`config.mk`:
```
export PLATFORM = asap7
export DESIGN_NAME = csel_adder_pipe
export DESIGN_NICKNAME = d
export VERILOG_FILES = /design/src/rtl/csel_adder_pipe.sv
export SDC_FILE = /design/constraint.sdc
export NUM_CORES = 1
export LEC_CHECK = 0
export BUFFER_PORTS_ARGS = -buffer_cell BUFx2_ASAP7_75t_R
export CORE_UTILIZATION = 51
export CORNER = TC
export DETAILED_ROUTE_END_ITERATION = 8
export HOLD_SLACK_MARGIN = 15.0
export PLACE_DENSITY_LB_ADDON = 0.08
export SYNTH_ARGS = -nofsm -noshare
export SYNTH_HDL_FRONTEND = slang
export SYNTH_SLANG_ARGS = --single-unit
```
`constraint.sdc`:
```
# times in ps, capacitances in fF
create_clock -name clk -period 315 [get_ports clk]
set_clock_uncertainty 10 [all_clocks]
set_input_delay 15.75 -clock clk [delete_from_list [all_inputs] [get_ports clk]]
set_output_delay 15.75 -clock clk [all_outputs]
set_load 1 [all_outputs]
```
`src/rtl/csel_adder_pipe.sv`:
```
// csel_adder_pipe: two-stage pipelined carry-select adder/subtractor.
// Stage 1 registers, for every BLOCK-bit slice, the slice result under both
// possible carry-ins. Stage 2 resolves the slice carry chain, picks the right
// conditional results and registers sum, carry-out and signed overflow.
// Both stages use a valid/ready handshake that lets a stalled output stage
// still accept one more operation into an empty stage 1.
module csel_adder_pipe #(
  parameter int WIDTH = 16,  // operand width, integer multiple of BLOCK
  parameter int BLOCK = 4    // carry-select slice width, 1..WIDTH
) (
  input  logic             clk,
  input  logic             rst_n,
  input  logic             in_valid,
  output logic             in_ready,
  input  logic [WIDTH-1:0] a,
  input  logic [WIDTH-1:0] b,
  input  logic             cin,
  input  logic             sub,
  output logic             out_valid,
  input  logic             out_ready,
  output logic [WIDTH-1:0] sum,
  output logic             cout,
  output logic             ovf
);

  localparam int NBLK = WIDTH / BLOCK;

  typedef logic [NBLK-1:0][BLOCK-1:0] slice_vec_t;

  // Handshake
  logic adv1;
  logic adv2;
  logic v1_q;
  logic v2_q;

  // Stage-1 state and its next-state values
  logic [WIDTH-1:0] bx;
  slice_vec_t       s0_q, s0_d;
  slice_vec_t       s1_q, s1_d;
  logic [NBLK-1:0]  co0_q, co0_d;
  logic [NBLK-1:0]  co1_q, co1_d;
  logic             cm0_q, cm0_d;
  logic             cm1_q, cm1_d;
  logic             c0_q, c0_d;

  // Stage-2 state and its next-state values
  logic [NBLK:0]    csel;
  logic [WIDTH-1:0] sum_q, sum_d;
  logic             cout_q, cout_d;
  logic             ovf_q, ovf_d;

  // Stage 2 moves when it is empty or its result is being taken; stage 1
  // moves when it is empty or stage 2 moves. in_ready is combinational so a
  // full pipeline can shift on the same edge out_ready returns.
  assign adv2     = !v2_q || out_ready;
  assign adv1     = !v1_q || adv2;
  assign in_ready = adv1;

  // Stage 1: per-slice conditional sums for carry-in 0 and carry-in 1.
  always_comb begin
    // NOTE: every signal written here gets a default first; a path that
    // skips an assignment would otherwise infer a latch.
    bx    = sub ? ~b : b;
    c0_d  = sub ? ~cin : cin;
    s0_d  = '0;
    s1_d  = '0;
    co0_d = '0;
    co1_d = '0;
    for (int k = 0; k < NBLK; k++) begin
      {co0_d[k], s0_d[k]} = {1'b0, a[k*BLOCK +: BLOCK]}
                          + {1'b0, bx[k*BLOCK +: BLOCK]};
      {co1_d[k], s1_d[k]} = {1'b0, a[k*BLOCK +: BLOCK]}
                          + {1'b0, bx[k*BLOCK +: BLOCK]}
                          + {{BLOCK{1'b0}}, 1'b1};
    end
    // Carry into the MSB recovered from the MSB sum bit: s = a ^ bx ^ c.
    // This also covers BLOCK = 1, where it equals the assumed carry-in.
    cm0_d = s0_d[NBLK-1][BLOCK-1] ^ a[WIDTH-1] ^ bx[WIDTH-1];
    cm1_d = s1_d[NBLK-1][BLOCK-1] ^ a[WIDTH-1] ^ bx[WIDTH-1];
  end

  // Stage 2: resolve the slice carry chain and select the final result.
  always_comb begin
    csel    = '0;
    sum_d   = '0;
    csel[0] = c0_q;
    for (int k = 0; k < NBLK; k++) begin
      csel[k+1]                = csel[k] ? co1_q[k] : co0_q[k];
      sum_d[k*BLOCK +: BLOCK]  = csel[k] ? s1_q[k] : s0_q[k];
    end
    cout_d = csel[NBLK];
    ovf_d  = cout_d ^ (csel[NBLK-1] ? cm1_q : cm0_q);
  end

  // Valid flags for both stages.
  always_ff @(posedge clk or negedge rst_n) begin
    // NOTE: sequential state uses non-blocking assignments so every register
    // samples pre-edge values regardless of statement order.
    if (!rst_n) begin
      v1_q <= 1'b0;
      v2_q <= 1'b0;
    end else begin
      if (adv2) v2_q <= v1_q;
      if (adv1) v1_q <= in_valid;
    end
  end

  // Stage-1 data registers load only when an operation is accepted.
  always_ff @(posedge clk or negedge rst_n) begin
    // NOTE: the data registers are cleared on reset as well, so nothing left
    // from before a reset can be observed afterwards.
    if (!rst_n) begin
      s0_q  <= '0;
      s1_q  <= '0;
      co0_q <= '0;
      co1_q <= '0;
      cm0_q <= 1'b0;
      cm1_q <= 1'b0;
      c0_q  <= 1'b0;
    end else if (adv1 && in_valid) begin
      s0_q  <= s0_d;
      s1_q  <= s1_d;
      co0_q <= co0_d;
      co1_q <= co1_d;
      cm0_q <= cm0_d;
      cm1_q <= cm1_d;
      c0_q  <= c0_d;
    end
  end

  // Stage-2 result registers load only when a valid stage-1 entry moves in.
  always_ff @(posedge clk or negedge rst_n) begin
    if (!rst_n) begin
      sum_q  <= '0;
      cout_q <= 1'b0;
      ovf_q  <= 1'b0;
    end else if (adv2 && v1_q) begin
      sum_q  <= sum_d;
      cout_q <= cout_d;
      ovf_q  <= ovf_d;
    end
  end

  assign out_valid = v2_q;
  assign sum       = sum_q;
  assign cout      = cout_q;
  assign ovf       = ovf_q;

endmodule

```
`asap7_excerpts/config.mk`:
```
# Excerpt of asap7/config.mk
# A value set with ?= is a default, which the design's own settings replace.
export DONT_USE_CELLS          = *x1p*_ASAP7* *xp*_ASAP7*
export DONT_USE_CELLS          += SDF* ICG*
export PLACE_DENSITY ?= 0.60
export MIN_ROUTING_LAYER       ?= M2
export MIN_CLK_ROUTING_LAYER   ?= M4
export MAX_ROUTING_LAYER       ?= M7
```
`asap7_excerpts/tech.lef`:
```
# Excerpt of asap7/lef/asap7_tech_1x_201209.lef
LAYER M1
  TYPE ROUTING ;
  DIRECTION VERTICAL ;
  PITCH 0.036 ;
  WIDTH 0.018 ;
END M1
LAYER M2
  TYPE ROUTING ;
  DIRECTION HORIZONTAL ;
  WIDTH 0.018 ;
  PITCH 0.045 0.036 ;
END M2
LAYER M3
  TYPE ROUTING ;
  DIRECTION VERTICAL ;
  PITCH 0.036 ;
  WIDTH 0.018 ;
END M3
LAYER M4
  TYPE ROUTING ;
  DIRECTION HORIZONTAL ;
  PITCH 0.048 ;
  WIDTH 0.024 ;
END M4
LAYER M5
  TYPE ROUTING ;
  DIRECTION VERTICAL ;
  PITCH 0.048 ;
  WIDTH 0.024 ;
END M5
LAYER M6
  TYPE ROUTING ;
  DIRECTION HORIZONTAL ;
  PITCH 0.064 ;
  WIDTH 0.032 ;
END M6
LAYER M7
  TYPE ROUTING ;
  DIRECTION VERTICAL ;
  PITCH 0.064 ;
  WIDTH 0.032 ;
  TYPE ROUTING ;
  DIRECTION VERTICAL ;
END M7
# Excerpt of asap7/lef/asap7sc7p5t_28_R_1x_220121a.lef
SITE asap7sc7p5t
  CLASS CORE ;
  SIZE 0.054 BY 0.270 ;
END asap7sc7p5t
```
`asap7_excerpts/setRC.tcl`:
```
# Excerpt of asap7/setRC.tcl
# kohm/um and fF/um, for estimates until the routed wires are extracted.
set_layer_rc -layer M2 -resistance 4.62311E-02 -capacitance 1.84542E-01
set_layer_rc -layer M3 -resistance 3.63251E-02 -capacitance 1.53955E-01
set_layer_rc -layer M4 -resistance 2.03083E-02 -capacitance 1.89434E-01
set_layer_rc -layer M5 -resistance 1.93005E-02 -capacitance 1.71593E-01
set_layer_rc -layer M6 -resistance 1.18619E-02 -capacitance 1.76146E-01
set_layer_rc -layer M7 -resistance 1.25311E-02 -capacitance 1.47030E-01
set_wire_rc -signal -resistance 3.23151E-02 -capacitance 1.73323E-01
set_wire_rc -clock -resistance 5.13971E-02 -capacitance 1.44549E-01
```
`asap7_excerpts/cells.lib`:
```
/* Excerpt of the cell library that the flow read, with its values unchanged. It holds, for a
   selection of cell families, the type with the most instances after synthesis of run 1. Some cells
   of the worst setup path after synthesis of run 1 are included. Delay tables are given for some
   arcs of that path. Of an arc's conditions, only those that set its delay on the path are kept.
   Units and nominal conditions, the same in each file, are given once. Everything else is left out.
   */
/* asap7/lib/NLDM/asap7sc7p5t_AO_RVT_TT_nldm_211120.lib.gz */
library (asap7sc7p5t_AO_RVT_TT_nldm_211120) {
  delay_model : table_lookup;
  capacitive_load_unit (1,ff);
  leakage_power_unit : "1pW";
  time_unit : "1ps";
  voltage_unit : "1V";
  input_threshold_pct_fall : 50;
  input_threshold_pct_rise : 50;
  nom_temperature : 25;
  nom_voltage : 0.7;
  output_threshold_pct_fall : 50;
  output_threshold_pct_rise : 50;
  slew_lower_threshold_pct_fall : 10;
  slew_lower_threshold_pct_rise : 10;
  slew_upper_threshold_pct_fall : 90;
  slew_upper_threshold_pct_rise : 90;
  operating_conditions (PVT_0P7V_25C) {
    process : 1;
    temperature : 25;
    voltage : 0.7;
  }
  cell (AO21x1_ASAP7_75t_R) {
    area : 0.08748;
    leakage_power () {
      value : 121.333;
    }
    pin (Y) {
      direction : output;
      function : "(A1 * A2) + (B)";
      max_capacitance : 46.08;
    }
    pin (A1) {
      direction : input;
      capacitance : 0.556025;
    }
    pin (A2) {
      direction : input;
      capacitance : 0.57002;
    }
    pin (B) {
      direction : input;
      capacitance : 0.570737;
    }
  }
}
/* asap7/lib/NLDM/asap7sc7p5t_INVBUF_RVT_TT_nldm_220122.lib.gz */
library (asap7sc7p5t_INVBUF_RVT_TT_nldm_211120) {
  lu_table_template (delay_template_7x7_x1) {
    variable_1 : input_net_transition;
    variable_2 : total_output_net_capacitance;
  }
  cell (BUFx2_ASAP7_75t_R) {
    area : 0.0729;
    pin (Y) {
      direction : output;
      function : "A";
      max_capacitance : 92.16;
      timing () {
        related_pin : "A";
        timing_sense : positive_unate;
        timing_type : combinational;
        cell_rise (delay_template_7x7_x1) {
          index_1 ("5, 10, 20, 40, 80, 160, 320");
          index_2 ("1.44, 2.88, 5.76, 11.52, 23.04, 46.08, 92.16");
          values ( \
            "17.1391, 20.4947, 26.5415, 38.1179, 60.9729, 106.576, 197.685", \
            "18.9382, 22.2233, 28.3809, 39.8884, 62.7182, 108.327, 199.436", \
            "22.2077, 25.515, 31.5351, 43.0399, 65.9169, 111.526, 202.637", \
            "27.6291, 31.04, 37.1229, 48.6769, 71.4952, 117.088, 208.215", \
            "34.9755, 38.488, 44.615, 56.2311, 79.1033, 124.755, 215.846", \
            "44.65, 48.4698, 54.6971, 66.3408, 89.2373, 135.164, 226.117", \
            "56.8816, 61.3067, 67.9985, 79.7046, 102.412, 148.057, 239.265" \
          );
        }
      }
    }
    pin (A) {
      direction : input;
      capacitance : 0.534279;
    }
  }
  cell (INVx1_ASAP7_75t_R) {
    area : 0.04374;
    leakage_power () {
      value : 51.1588;
    }
    pin (Y) {
      direction : output;
      function : "!A";
      max_capacitance : 46.08;
      timing () {
        related_pin : "A";
        timing_sense : negative_unate;
        timing_type : combinational;
        cell_fall (delay_template_7x7_x1) {
          index_1 ("5, 10, 20, 40, 80, 160, 320");
          index_2 ("0.72, 1.44, 2.88, 5.76, 11.52, 23.04, 46.08");
          values ( \
            "6.00518, 8.39622, 13.0781, 22.4237, 41.1426, 78.379, 153.031", \
            "7.71302, 10.1596, 14.8368, 24.1492, 42.761, 80.0613, 154.617", \
            "10.1061, 13.3743, 18.4017, 27.697, 46.399, 83.5346, 158.105", \
            "13.269, 17.8226, 24.5832, 35.049, 53.655, 90.7296, 165.181", \
            "17.3575, 23.7179, 33.1966, 47.1425, 68.0362, 105.158, 179.514", \
            "22.5185, 31.2389, 44.3655, 63.7283, 92.1292, 134.491, 208.906", \
            "28.6074, 40.4989, 58.5851, 85.3283, 124.678, 182.428, 267.697" \
          );
        }
      }
    }
    pin (A) {
      direction : input;
      capacitance : 0.619928;
    }
  }
}
/* asap7/lib/NLDM/asap7sc7p5t_OA_RVT_TT_nldm_211120.lib.gz */
library (asap7sc7p5t_OA_RVT_TT_nldm_211120) {
  cell (OA211x2_ASAP7_75t_R) {
    area : 0.11664;
    leakage_power () {
      value : 158.446;
    }
    pin (Y) {
      direction : output;
      function : "(A1 * B * C) + (A2 * B * C)";
      max_capacitance : 92.16;
    }
    pin (A1) {
      direction : input;
      capacitance : 0.488092;
    }
    pin (A2) {
      direction : input;
      capacitance : 0.516908;
    }
    pin (B) {
      direction : input;
      capacitance : 0.393812;
    }
    pin (C) {
      direction : input;
      capacitance : 0.404454;
    }
  }
}
/* asap7/lib/NLDM/asap7sc7p5t_SEQ_RVT_TT_nldm_220123.lib */
library (asap7sc7p5t_SEQ_RVT_TT_nldm_220123) {
  cell (DFFASRHQNx1_ASAP7_75t_R) {
    area : 0.37908;
    leakage_power () {
      value : 288.555;
    }
    pin (QN) {
      direction : output;
      function : "IQN";
      max_capacitance : 46.08;
    }
    pin (CLK) {
      direction : input;
      capacitance : 0.462899;
    }
    pin (D) {
      direction : input;
      capacitance : 0.561679;
    }
    pin (RESETN) {
      direction : input;
      capacitance : 0.73979;
    }
    pin (SETN) {
      direction : input;
      capacitance : 1.07945;
    }
    ff (IQN,IQNN) {
      clear : "!SETN";
      clocked_on : "CLK";
      next_state : "!D";
      preset : "!RESETN";
    }
  }
}
/* asap7/lib/NLDM/asap7sc7p5t_SIMPLE_RVT_TT_nldm_211120.lib.gz */
library (asap7sc7p5t_SIMPLE_RVT_TT_nldm_211120) {
  lu_table_template (delay_template_7x7_x1) {
    variable_1 : input_net_transition;
    variable_2 : total_output_net_capacitance;
  }
  cell (NAND2x1_ASAP7_75t_R) {
    area : 0.08748;
    leakage_power () {
      value : 91.2355;
    }
    pin (Y) {
      direction : output;
      function : "(!A) + (!B)";
      max_capacitance : 46.08;
    }
    pin (A) {
      direction : input;
      capacitance : 0.990183;
    }
    pin (B) {
      direction : input;
      capacitance : 0.990331;
    }
  }
  cell (XNOR2x2_ASAP7_75t_R) {
    area : 0.16038;
    pin (Y) {
      direction : output;
      function : "(A * B) + (!A * !B)";
      max_capacitance : 92.16;
      timing () {
        related_pin : "B";
        timing_sense : negative_unate;
        timing_type : combinational;
        when : "!A";
        cell_fall (delay_template_7x7_x1) {
          index_1 ("5, 10, 20, 40, 80, 160, 320");
          index_2 ("1.44, 2.88, 5.76, 11.52, 23.04, 46.08, 92.16");
          values ( \
            "34.1295, 37.7838, 43.7251, 54.0229, 73.1925, 110.789, 185.707", \
            "35.6131, 39.2336, 45.1802, 55.4651, 74.6497, 112.252, 187.178", \
            "38.2382, 41.883, 47.8217, 58.1077, 77.2829, 114.908, 189.825", \
            "42.1618, 45.8018, 51.7357, 62.0223, 81.1895, 118.785, 193.701", \
            "47.7911, 51.4048, 57.3205, 67.564, 86.7248, 124.338, 199.27", \
            "55.7011, 59.3283, 65.2642, 75.5284, 94.6766, 132.29, 207.137", \
            "66.5066, 70.1011, 76.0546, 86.3914, 105.582, 143.169, 218.006" \
          );
        }
      }
    }
    pin (A) {
      direction : input;
      capacitance : 0.972655;
    }
    pin (B) {
      direction : input;
      capacitance : 0.940348;
    }
  }
}
```
# After elaboration in Yosys (flattened, before gate mapping)
# Index checks and enable logic that the tools add are counted.
[totals]
reg_bits = 63
latch_bits = 0
ramBits = 0
mem_bits_ro = 0
output_inout_bits = 20
memories = 0
[op_classes]
n_addsub = 8
mul = 0
div = 0
magnitude_cmp = 0
eq_ne = 0
shift = 0
muxes = 11
bitwise_logic = 7
n_reduce_logical = 6
[ops]
columns = ["operator", "n"]
rows = [
  ["adder 4 x 4 -> 5 bit", 4],
  ["adder 5 x 1 -> 5 bit, second input constant", 4],
  ["two-way mux 16 bit", 1],
  ["two-way mux 4 bit", 4],
  ["inverter 16 bit", 1],
  ["two-way mux 1 bit", 6],
  ["XOR 1 bit", 5],
  ["logical AND 1 bit", 2],
  ["logical NOT 1 bit", 2],
  ["logical OR 1 bit", 2],
  ["inverter 1 bit", 1],
]

# Longest topological paths before layout
# Gate-level depths: netlist of run 1.
[depth]
word_depth = 6
mapped_depth = 11
ltp_nobuf = 10

# Worst setup path after synthesis of run 1
# OpenSTA, ideal clock, no wires.
[synth_path]
path_type = "input port to flip-flop"
startpoint = "input port sub"
endpoint = "register co1_q[0]"
arrival_time_ps = 314.8
path_slack_ps = -34.9
cell_stages = 11
n_path_buf = 3
path_cell_list = "BUFx6f -> BUFx6f -> BUFx2 -> XNOR2x2 -> FAx1 -> XNOR2x2 -> XNOR2x2 -> INVx1 -> AO21x1 -> OA211x2 -> AOI21x1"
[synth_between]
elab_chain_cells = 3
[synth_lines]
columns = ["element", "line_no", "rtl"]
rows = [
  ["start: declaration", "18", "input logic sub,"],
  ["two-way mux 16 bit", "63", "bx = sub ? ~b : b;"],
  ["adder 4 x 4 -> 5 bit", "73", "+ {1'b0, bx[k*BLOCK +: BLOCK]}"],
  ["adder 5 x 1 -> 5 bit", "74", "+ {{BLOCK{1'b0}}, 1'b1};"],
  ["end signal: assignment", "124", "co1_q <= co1_d;"],
  ["end: declaration", "41", "logic [NBLK-1:0] co1_q, co1_d;"],
]
# Every way passes these cells.
# A chain may end at the register's enable or synchronous reset.

# Worst setup path after layout of run 1
[layout_path]
startpoint = "input port sub"
endpoint = "register s1_q[7] (netlist bit)"
[layout_between]
elab_chain_cells = 3
[layout_lines]
columns = ["element", "line_no", "rtl"]
rows = [
  ["two-way mux 16 bit", "63", ""],
  ["adder 4 x 4 -> 5 bit", "73", ""],
  ["adder 5 x 1 -> 5 bit", "74", ""],
  ["end signal: assignment", "114", "s1_q <= '0;"],
  ["end signal: assignment", "122", "s1_q <= s1_d;"],
  ["end: declaration", "39", "slice_vec_t s1_q, s1_d;"],
]
# Every way passes these cells.

# Cells and area after synthesis of run 1, for the excerpt's cell types
[synth_cell_usage]
columns = ["cell_type", "n", "area_um2"]
rows = [
  ["INVx1", 68, 2.974],
  ["DFFASRHQNx1", 63, 23.882],
  ["AO21x1", 41, 3.587],
  ["NAND2x1", 34, 2.974],
  ["OA211x2", 27, 3.149],
  ["XNOR2x2", 23, 3.689],
  ["BUFx2", 14, 1.021],
  ["types not in the excerpt (30)", 154, 18.939],
  ["all cells", 424, 60.215],
]

# Worst setup path after synthesis of run 1, arc by arc
# OpenSTA, ideal clock, no wires.
[synth_launch]
path_type = "input port to flip-flop"
input_arrival_ps = 15.8
[synth_arcs]
columns = ["cell_type", "arc", "edges", "input_transition_ps", "output_load_fF", "arc_delay_ps"]
rows = [
  ["BUFx6f", "A -> Y", "rise -> rise", 0.0, 8.48, 17.4],
  ["BUFx6f", "A -> Y", "rise -> rise", 16.7, 7.36, 22.2],
  ["BUFx2", "A -> Y", "rise -> rise", 15.2, 9.32, 37.1],
  ["XNOR2x2", "A -> Y", "rise -> fall", 44.3, 1.49, 44.0],
  ["FAx1", "CI -> CON", "fall -> rise", 12.4, 0.94, 22.6],
  ["XNOR2x2", "B -> Y", "rise -> fall", 38.4, 0.84, 40.3],
  ["XNOR2x2", "B -> Y", "fall -> rise", 10.0, 1.20, 29.2],
  ["INVx1", "A -> Y", "rise -> fall", 11.5, 1.72, 11.6],
  ["AO21x1", "B -> Y", "fall -> fall", 14.3, 1.90, 27.9],
  ["OA211x2", "A2 -> Y", "fall -> fall", 17.5, 1.13, 34.2],
  ["AOI21x1", "B -> Y", "fall -> rise", 14.5, 0.56, 12.5],
]
[synth_path_end]
arrival_time_ps = 314.8
t_required_ps = 279.8
path_slack_ps = -34.9

==> results of run 1 <==
-- routing by layer --
| layer | vias up | part of all wire [%] | global-route usage, % |
|---|---|---|---|
| M1 | 1657 | - | - |
| M2 | 2264 | 40 | 19.8 |
| M3 | 183 | 47 | 15.0 |
| M4 | 32 | 9.2 | 2.51 |
| M5 | 0 | 2.9 | 2.89 |
| M6 | 0 | 0 | 0 |
| M7 | - | 0 | 0 |
-- worst min-delay path by stage --
stage / depth (start not counted) / slack, ps / to / from
after CTS: 5 / 18 / s0_q[4] / a[4]
after global placement: 2 / 23 / out_valid / out_ready
after detailed placement: 2 / 23 / out_valid / out_ready
after floorplan: 0 / -15 / c0_q / rst_n
final: 5 / 20 / s0_q[4] / a[4]
after global routing: 5 / 19 / s0_q[4] / a[4]
-- state kept, by name, indices dropped and copies added, names as in the netlist --
register and flops:
s0_q 16, s1_q 16, sum 16, co0_q 4, co1_q 4, c0_q 1, cm0_q 1, cm1_q 1
cout 1, out_valid 1, ovf 1, v1_q 1
-- through the flow --
step	cell area, sq um	power, mW	TNS (ps)	utilization [%]	instances
finish	74.9	0.911	0	65.9	682
global route	74.9	0.947	0	65.9	682
CTS	74.9	0.915	0	65.9	682
detailed placement	71.6	0.745	-467	63.0	645
global placement	71.6	0.740	-407	63.0	645
floorplan	63.3	0.647	-43.5	-	486
-- cells in the mapped netlist (8+ instances only) --
cell type,instances
AND3x1,14
AOI21x1,8
XNOR2x2,23
NAND2x1,34
INVx1,68
NOR2x1,13
OA21x2,20
XOR2x2,19
AO21x1,41
OAI21x1,9
OA211x2,27
BUFx2,14
DFFASRHQNx1,63
OR3x1,9
FAx1,8
-- worst max-delay path, cell delays in order --
cell	delay, ps
BUFx2	27
BUFx3	33
XOR2x2	39
AND2x2	23
INVx1	11
FAx1	24
XNOR2x2	41
XNOR2x2	30
INVx1	10
AO21x1	28
XNOR2x2	31
OA21x2	20
-- power by group through the flow --
stage	registers, mW	logic, mW	clock network (mW)
after floorplan	0.349	0.299	0
after global placement	0.353	0.388	0
after detailed placement	0.353	0.392	0
after CTS	0.347	0.399	0.168
after global routing	0.351	0.419	0.177
final	0.347	0.397	0.167
-- area by class of cell --
type / count / area [sq um]
inverters: 70 / 3.12
clock buffers: 13 / 1.57
fillers: 622 / 38.8
repair buffers: 126 / 10.0
tie cells: 63 / 2.76
flip-flops and latches: 63 / 23.9
well taps: 78 / 2.27
multi-input cells: 269 / 31.3
-- cell families (layout without fill, tap and decap cells) --
kind of cell               Yosys count  in the layout  share of synthesized area (%)
AOI/OAI and AO/OA                  122            122                           21.9
and+or+nand+nor                     91             91                           14.4
buffers and inverters               91            209                           8.35
DFF                                 63             63                           39.7
xor gates and xnor gates            48             48                           12.9
adders and majority gates            8              8                           2.71
other                                1             63                         0.0726
==> impl_metrics.csv, run 1 <==
group,metric,value,unit
power_and_ir_drop,pwr-share-clk,18.3,%
critical_path,endpoint_kind,"register",
floorplanning,io_pins,58,
timing,tightest_slew,155,ps
run,cap_violations,0,
power_and_ir_drop,vdd_ir_drop_max,6340,uV
critical_path,worstPathArrival,334,ps
synthesis,ys_seq_area_share,39.7,%
synthesis,synth.distinct_cells,37,
detailed_routing,drc_errors,0,
power_and_ir_drop,p_leak,49.0,nW
synthesis,syn_inst,424,
layout,final_cell_mix,"BUFx2, INVx1, DFFASRHQNx1, TIEHIx1, BUFx3",
timing,rsz0062_at_grt,"no",
power_and_ir_drop,powerDensity,12100,nW/um^2
clocking,cts_sinks,63,
power_and_ir_drop,power.internal,0.616,mW
synthesis,yosysWarnings,1,
layout,num-nets-final,648,
synthesis,synth_ff_type,"DFFASRHQNx1",
detailed_routing,drtIter0Drc,72,
detailed_routing,finalWirelength,1.04,mm
detailed_routing,wl_m3,493,um
layout,antenna_cells,0,
clocking,clk_pin_slew,19,ps
detailed_routing,wl_per_cell,1.53,um
clocking,hold_buffers,24,
global_route,grt_pass1_wl,1.76,mm
global_route,grt_overflow,0,
synthesis,syn_area,60.2,sq um
critical_path,r2r_start,"c0_q",
synthesis,async_reset_ff_share,100,%
synthesis,avgSynthCellArea,0.142,sq um
placed_design,hpwl,813,um
timing,setup_viol,0,
critical_path,endpoint,"s1_q[7]",
layout,layout-drive-gt1-share,41.1,%
clocking,clock_latency,61,ps
placed_design,place_ws,-54.1,ps
detailed_routing,ant_nets,0,
timing,holdWs,19.9,ps
critical_path,r2r_end,"cout",
clocking,cts-root-buf,"BUFx4",
clocking,cts_buffer_depth,2,
floorplanning,die_h,12.9,um
critical_path,criticalPathCategory,"in2reg",
global_route,grt_pass1_vias,3813,
detailed_routing,wl_m4,96,um
power_and_ir_drop,swShare,32.3,%
outcome,outcome,"completed",
synthesis,yosysTopAreaCellShare,39.7,%
clocking,postCtsSetupBuffers,0,
layout,syn_to_final_growth,24.5,%
synthesis,synth_area_leaders,"DFFASRHQNx1, XNOR2x2, AO21x1",
layout,final_common_cell,"BUFx2",
timing,slew_violations,0,
timing,fmax,3.32,GHz
global_route,grtUsageTotal,8.12,%
synthesis,synth_area_leader_cell,"DFFASRHQNx1",
detailed_routing,vias,4136,
floorplanning,fp.dieArea,166,sq um
placed_design,place_congestion,0.544,
clocking,h-tree-depth,3,
detailed_routing,vias_per_cell,6.06,
power_and_ir_drop,p_sw,0.294,mW
critical_path,required,347,ps
timing,period_needed,302,ps
detailed_routing,drt_pass1_iterations,2,
power_and_ir_drop,power_frac_comb,43.6,%
timing,hold_violations,0,
placed_design,io_buffers,57,
synthesis,ys_ff_latch,63,
critical_path,path_max_fanout,8,
clocking,tritoncts,"done",
global_route,grt_max_degree,34,
detailed_routing,drt-m2-wl,422,um
critical_path,start_kind,"primary input",
timing,finalCritPeriodShare,95.7,%
timing,post-route-worst-setup-slack,13.5,ps
critical_path,rr_worst_depth,7,
timing,relSlewSlack,51.5,%
critical_path,startpoint,"sub",
floorplanning,core,114,sq um
power_and_ir_drop,pwr-share-seq,38.1,%
floorplanning,dieWidth,12.9,um
hold_path,worst_hold_path_type,"in2reg",
floorplanning,start_util,52.9,%
critical_path,ff2ff_setup_slack,23,ps
clocking,cts_inserted_buffers,9,
clocking,cts_resized,0,
floorplanning,placementRows,39,
(Power assumes the default switching activity.)
==> run 2, diff against run 1 <==
--- a/config.mk
+++ b/config.mk
@@ -6,7 +6,7 @@
 export NUM_CORES = 1
 export LEC_CHECK = 0
 export BUFFER_PORTS_ARGS = -buffer_cell BUFx2_ASAP7_75t_R
-export CORE_UTILIZATION = 51
+export CORE_UTILIZATION = 39
 export CORNER = TC
 export DETAILED_ROUTE_END_ITERATION = 8
 export HOLD_SLACK_MARGIN = 15.0
==> impl_metrics.csv, run 2 (synthesis results as in run 1) <==
group,metric,value,unit
detailed_routing,wl_per_cell,1.60,um
clocking,cts-root-buf,"BUFx4",
timing,post-route-worst-setup-slack,19.1,ps
timing,fmax,3.38,GHz
critical_path,worstPathArrival,328,ps
detailed_routing,finalWirelength,1.11,mm
run,cap_violations,0,
layout,final_common_cell,"BUFx2",
detailed_routing,ant_nets,0,
placed_design,placed_area,71.7,sq um
floorplanning,start_util,40.1,%
hold_path,worst_hold_path_type,"in2async",
timing,period_needed,296,ps
clocking,cts_buffer_depth,2,
critical_path,criticalPathCategory,"in2reg",
floorplanning,placementRows,45,
timing,setup_viol,0,
timing,hold_violations,0,
critical_path,path_max_fanout,11,
power_and_ir_drop,power,0.909,mW
global_route,grtUsageTotal,6.91,%
power_and_ir_drop,p_leak,48.7,nW
detailed_routing,drc_errors,0,
floorplanning,dieWidth,14.4,um
detailed_routing,vias,4170,
detailed_routing,drtIter0Drc,66,
global_route,grt_pass1_vias,4020,
clocking,cts_inserted_buffers,9,
timing,relSlewSlack,65.8,%
placed_design,io_buffers,57,
timing,holdWs,17.9,ps
layout,final_cell_mix,"BUFx2, INVx1, DFFASRHQNx1, TIEHIx1, AO21x1",
detailed_routing,vias_per_cell,6.03,
floorplanning,core,150,sq um
layout,layout-drive-gt1-share,40.9,%
timing,slew_violations,0,
critical_path,r2r_end,"sum[11]",
floorplanning,io_pins,58,
layout,finish.instance_area,75.1,sq um
layout,antenna_cells,0,
critical_path,start_kind,"primary input",
clocking,clock_latency,61,ps
global_route,grt_pass1_wl,1.88,mm
power_and_ir_drop,powerDensity,12100,nW/um^2
power_and_ir_drop,vdd_ir_drop_max,2470,uV
timing,rsz0062_at_grt,"no",
placed_design,hpwl,850,um
clocking,h-tree-depth,3,
timing,finalCritPeriodShare,93.9,%
clocking,clk_pin_slew,19,ps
placed_design,place_congestion,0.526,
critical_path,ff2ff_setup_slack,25,ps
floorplanning,die_h,14.4,um
floorplanning,fp.dieArea,208,sq um
critical_path,rr_worst_depth,7,
timing,setup_tns,0,ps
critical_path,required,347,ps
clocking,cts_sinks,63,
critical_path,r2r_start,"c0_q",
layout,syn_to_final_growth,24.7,%
critical_path,endpoint_kind,"register",
clocking,tritoncts,"done",
timing,tightest_slew,109,ps
global_route,grt_max_degree,41,
outcome,outcome,"completed",
global_route,grt_overflow,0,
detailed_routing,drt_pass1_iterations,3,
layout,num-nets-final,645,
placed_design,place_ws,-45.9,ps
run 2: cell count changes in the layout (fill, tap and decap cells not counted):
cell,change
BUFx8,+1
BUFx10,-1
BUFx2,+1
BUFx3,-3
run 2: routing by layer:
layer / GRT usage (%) / share of wire (%) / up-vias / wire length (um)
M4: 1.98 / 7.0 / 35 / 78
M5: 2.53 / 3.1 / 0 / 34
M6: 0 / 0 / 0 / 0
M3: 13.4 / 47 / 147 / 517
M1: - / - / 1653 / -
M7: 0 / 0 / - / 0
M2: 16.0 / 43 / 2335 / 478
run 2: where the power goes:
group          leakage (nW)  switching (mW)  internal [mW]
clock                  2.00          0.0783         0.0917
sequential             11.4          0.0360          0.309
combinational          35.3           0.182          0.211
run 2: through the flow:
step,std cells,util (%)
6_report,692,50.0
2_1_floorplan,486,-
3_5_place_dp,654,47.7
5_1_grt,692,50.0
4_1_cts,692,50.0
3_3_place_gp,654,47.7
run 2: worst max-delay path, stage by stage:
cell,delay (ps)
BUFx2,32
XOR2x2,37
AND2x4,24
AND3x1,18
OR5x1,43
NAND2x1,18
FAx1,77
XNOR2x2,41
OA21x2,20
run 2: area by class of cell:
cell class	instances	area [sq um]
well taps	90	2.62
fillers	841	75.2
multi-input cells	269	31.3
inverters	70	3.12
flip-flops and latches	63	23.9
tie cells	63	2.76
repair buffers	123	9.75
clock buffers	14	1.62
run 2: worst max-delay path by stage:
stage / startpoint / to / slack, ps / cells after the start
after floorplan: sub / co1_q[0] / -18 / 11
after global placement: sub / co1_q[0] / -39 / 12
after detailed placement: sub / co1_q[2] / -46 / 10
after CTS: sub / s1_q[11] / 20 / 9
after global routing: sub / s1_q[11] / 11 / 9
final: sub / s1_q[11] / 19 / 9
run 2: repair_timing:
action / in CTS / in global routing
resized for setup: 0 / 0
setup buffers: 0 / 0
hold buffers: 24 / 0
setup endpoints to repair: 0 / 0
hold endpoints to repair: 44 / 0
==> run 3, diff against run 2 <==
--- a/config.mk
+++ b/config.mk
@@ -5,7 +5,7 @@
 export SDC_FILE = /design/constraint.sdc
 export NUM_CORES = 1
 export LEC_CHECK = 0
-export BUFFER_PORTS_ARGS = -buffer_cell BUFx2_ASAP7_75t_R
+export BUFFER_PORTS_ARGS = -buffer_cell BUFx4_ASAP7_75t_R
 export CORE_UTILIZATION = 39
 export CORNER = TC
 export DETAILED_ROUTE_END_ITERATION = 8
==> impl_metrics.csv, run 3 (synthesis results as in run 1) <==
group,metric,value,unit
outcome,outcome,"completed",
power_and_ir_drop,power.internal,0.647,mW
power_and_ir_drop,p_sw,0.300,mW
power_and_ir_drop,pwr-share-seq,36.6,%
timing,setup_viol,0,
global_route,grt_overflow,0,
clocking,cts_inserted_buffers,9,
critical_path,ff2ff_setup_slack,16,ps
detailed_routing,vias_per_cell,5.99,
critical_path,r2r_start,"c0_q",
global_route,grt_pass1_vias,3920,
detailed_routing,drc_errors,0,
critical_path,start_kind,"register",
placed_design,io_buffers,57,
layout,final_cell_mix,"INVx1, BUFx4, DFFASRHQNx1, TIEHIx1, BUFx3",
clocking,cts_buffer_depth,2,
critical_path,r2r_end,"sum[10]",
clocking,clock_latency,61,ps
detailed_routing,wl_per_cell,1.58,um
detailed_routing,finalWirelength,1.09,mm
timing,rsz0062_at_grt,"no",
critical_path,worstPathArrival,345,ps
layout,num-nets-final,641,
critical_path,path_max_fanout,9,
layout,layout-drive-gt1-share,40.7,%
detailed_routing,drt_pass1_iterations,3,
critical_path,endpoint_kind,"register",
timing,finalCritPeriodShare,95.0,%
critical_path,rr_worst_depth,7,
placed_design,placed_area,73.1,sq um
placed_design,place_congestion,0.522,
detailed_routing,drtIter0Drc,63,
layout,final_common_cell,"INVx1",
floorplanning,placementRows,45,
critical_path,required,361,ps
floorplanning,start_util,40.1,%
layout,nFillCells,808,
timing,period_needed,299,ps
timing,hold_violations,0,
timing,slew_violations,0,
layout,antenna_cells,0,
power_and_ir_drop,power_frac_comb,43.5,%
clocking,clk_pin_slew,21,ps
clocking,cts_sinks,63,
floorplanning,dieWidth,14.4,um
timing,fmax,3.34,GHz
timing,setup_tns,0,ps
power_and_ir_drop,swShare,31.6,%
power_and_ir_drop,vdd_ir_drop_max,2440,uV
placed_design,hpwl,835,um
detailed_routing,ant_nets,0,
global_route,grtUsageTotal,6.75,%
hold_path,worst_hold_path_type,"in2async",
floorplanning,io_pins,58,
floorplanning,fp.dieArea,208,sq um
timing,relSlewSlack,69.0,%
floorplanning,die_h,14.4,um
power_and_ir_drop,powerDensity,12300,nW/um^2
power_and_ir_drop,pwr-share-clk,19.9,%
power_and_ir_drop,p_leak,51.8,nW
critical_path,criticalPathCategory,"reg2reg",
run,cap_violations,0,
clocking,tritoncts,"done",
global_route,grt_max_degree,64,
timing,tightest_slew,99.1,ps
timing,holdWs,17.1,ps
detailed_routing,vias,4131,
global_route,grt_pass1_wl,1.83,mm
clocking,h-tree-depth,3,
floorplanning,core,150,sq um
layout,finish.instance_area,76.7,sq um
layout,syn_to_final_growth,27.4,%
clocking,cts-root-buf,"BUFx4",
## run 3: layer usage
metal  wire [um]  up-vias  GRT usage, %  part of all wire [%]
M6             0        0             0                     0
M4            76       32          1.89                   7.0
M7             0        -             0                     0
M2           464     2274          16.0                    43
M1             -     1647             -                     -
M3           517      178          13.0                    47
M5            31        0          2.20                   2.8
## run 3: through the flow
step,worst slack (ps),std cells,power (mW),util [%]
5_1_grt,7.73,690,0.985,51.1
2_1_floorplan,-18.2,486,0.647,-
4_1_cts,12.6,688,0.952,50.9
3_3_place_gp,-35.2,652,0.757,48.6
6_report,15.8,690,0.947,51.1
3_5_place_dp,-44.5,652,0.761,48.6
## run 3: worst max path at each step
stage | to | cells past startpoint | from
after detailed placement | co1_q[2] | 10 | sub
after CTS | sum[12] | 7 | c0_q
after floorplan | co1_q[0] | 11 | sub
after global placement | co1_q[2] | 10 | sub
final | sum[10] | 7 | c0_q
after global routing | sum[10] | 7 | c0_q
## run 3: power groups by stage
| stage | sequential (mW) | combinational (mW) | clock (mW) |
|---|---|---|---|
| after floorplan | 0.349 | 0.299 | 0 |
| after global placement | 0.353 | 0.405 | 0 |
| after detailed placement | 0.353 | 0.408 | 0 |
| after CTS | 0.347 | 0.414 | 0.192 |
| after global routing | 0.350 | 0.435 | 0.200 |
| final | 0.346 | 0.412 | 0.188 |
## run 3: layout make-up
class | instances | area (sq um) | share of cell area (%)
multi-input combinational | 269 | 31.3 | 40.8
sequential | 63 | 23.9 | 31.1
timing repair buffer | 119 | 11.1 | 14.5
inverter | 70 | 3.12 | 4.07
tie | 63 | 2.76 | 3.59
tap | 90 | 2.62 | 3.42
clock buffer | 15 | 1.82 | 2.38
clock inverter | 1 | 0.0875 | 0.114
## run 3: critical path: stages, from the launching register on
cell and delay, ps:
DFFASRHQNx1 76, BUFx3 29, OA211x2 35, AOI21x1 31
BUFx3 37, NAND2x1 11, OA211x2 35, AO21x2 26
## run 3: timing repair
action	in CTS	in global routing
setup endpoints to repair	0	2
setup buffers	0	2
hold buffers	20	0
endpoints found under the hold margin	82	0
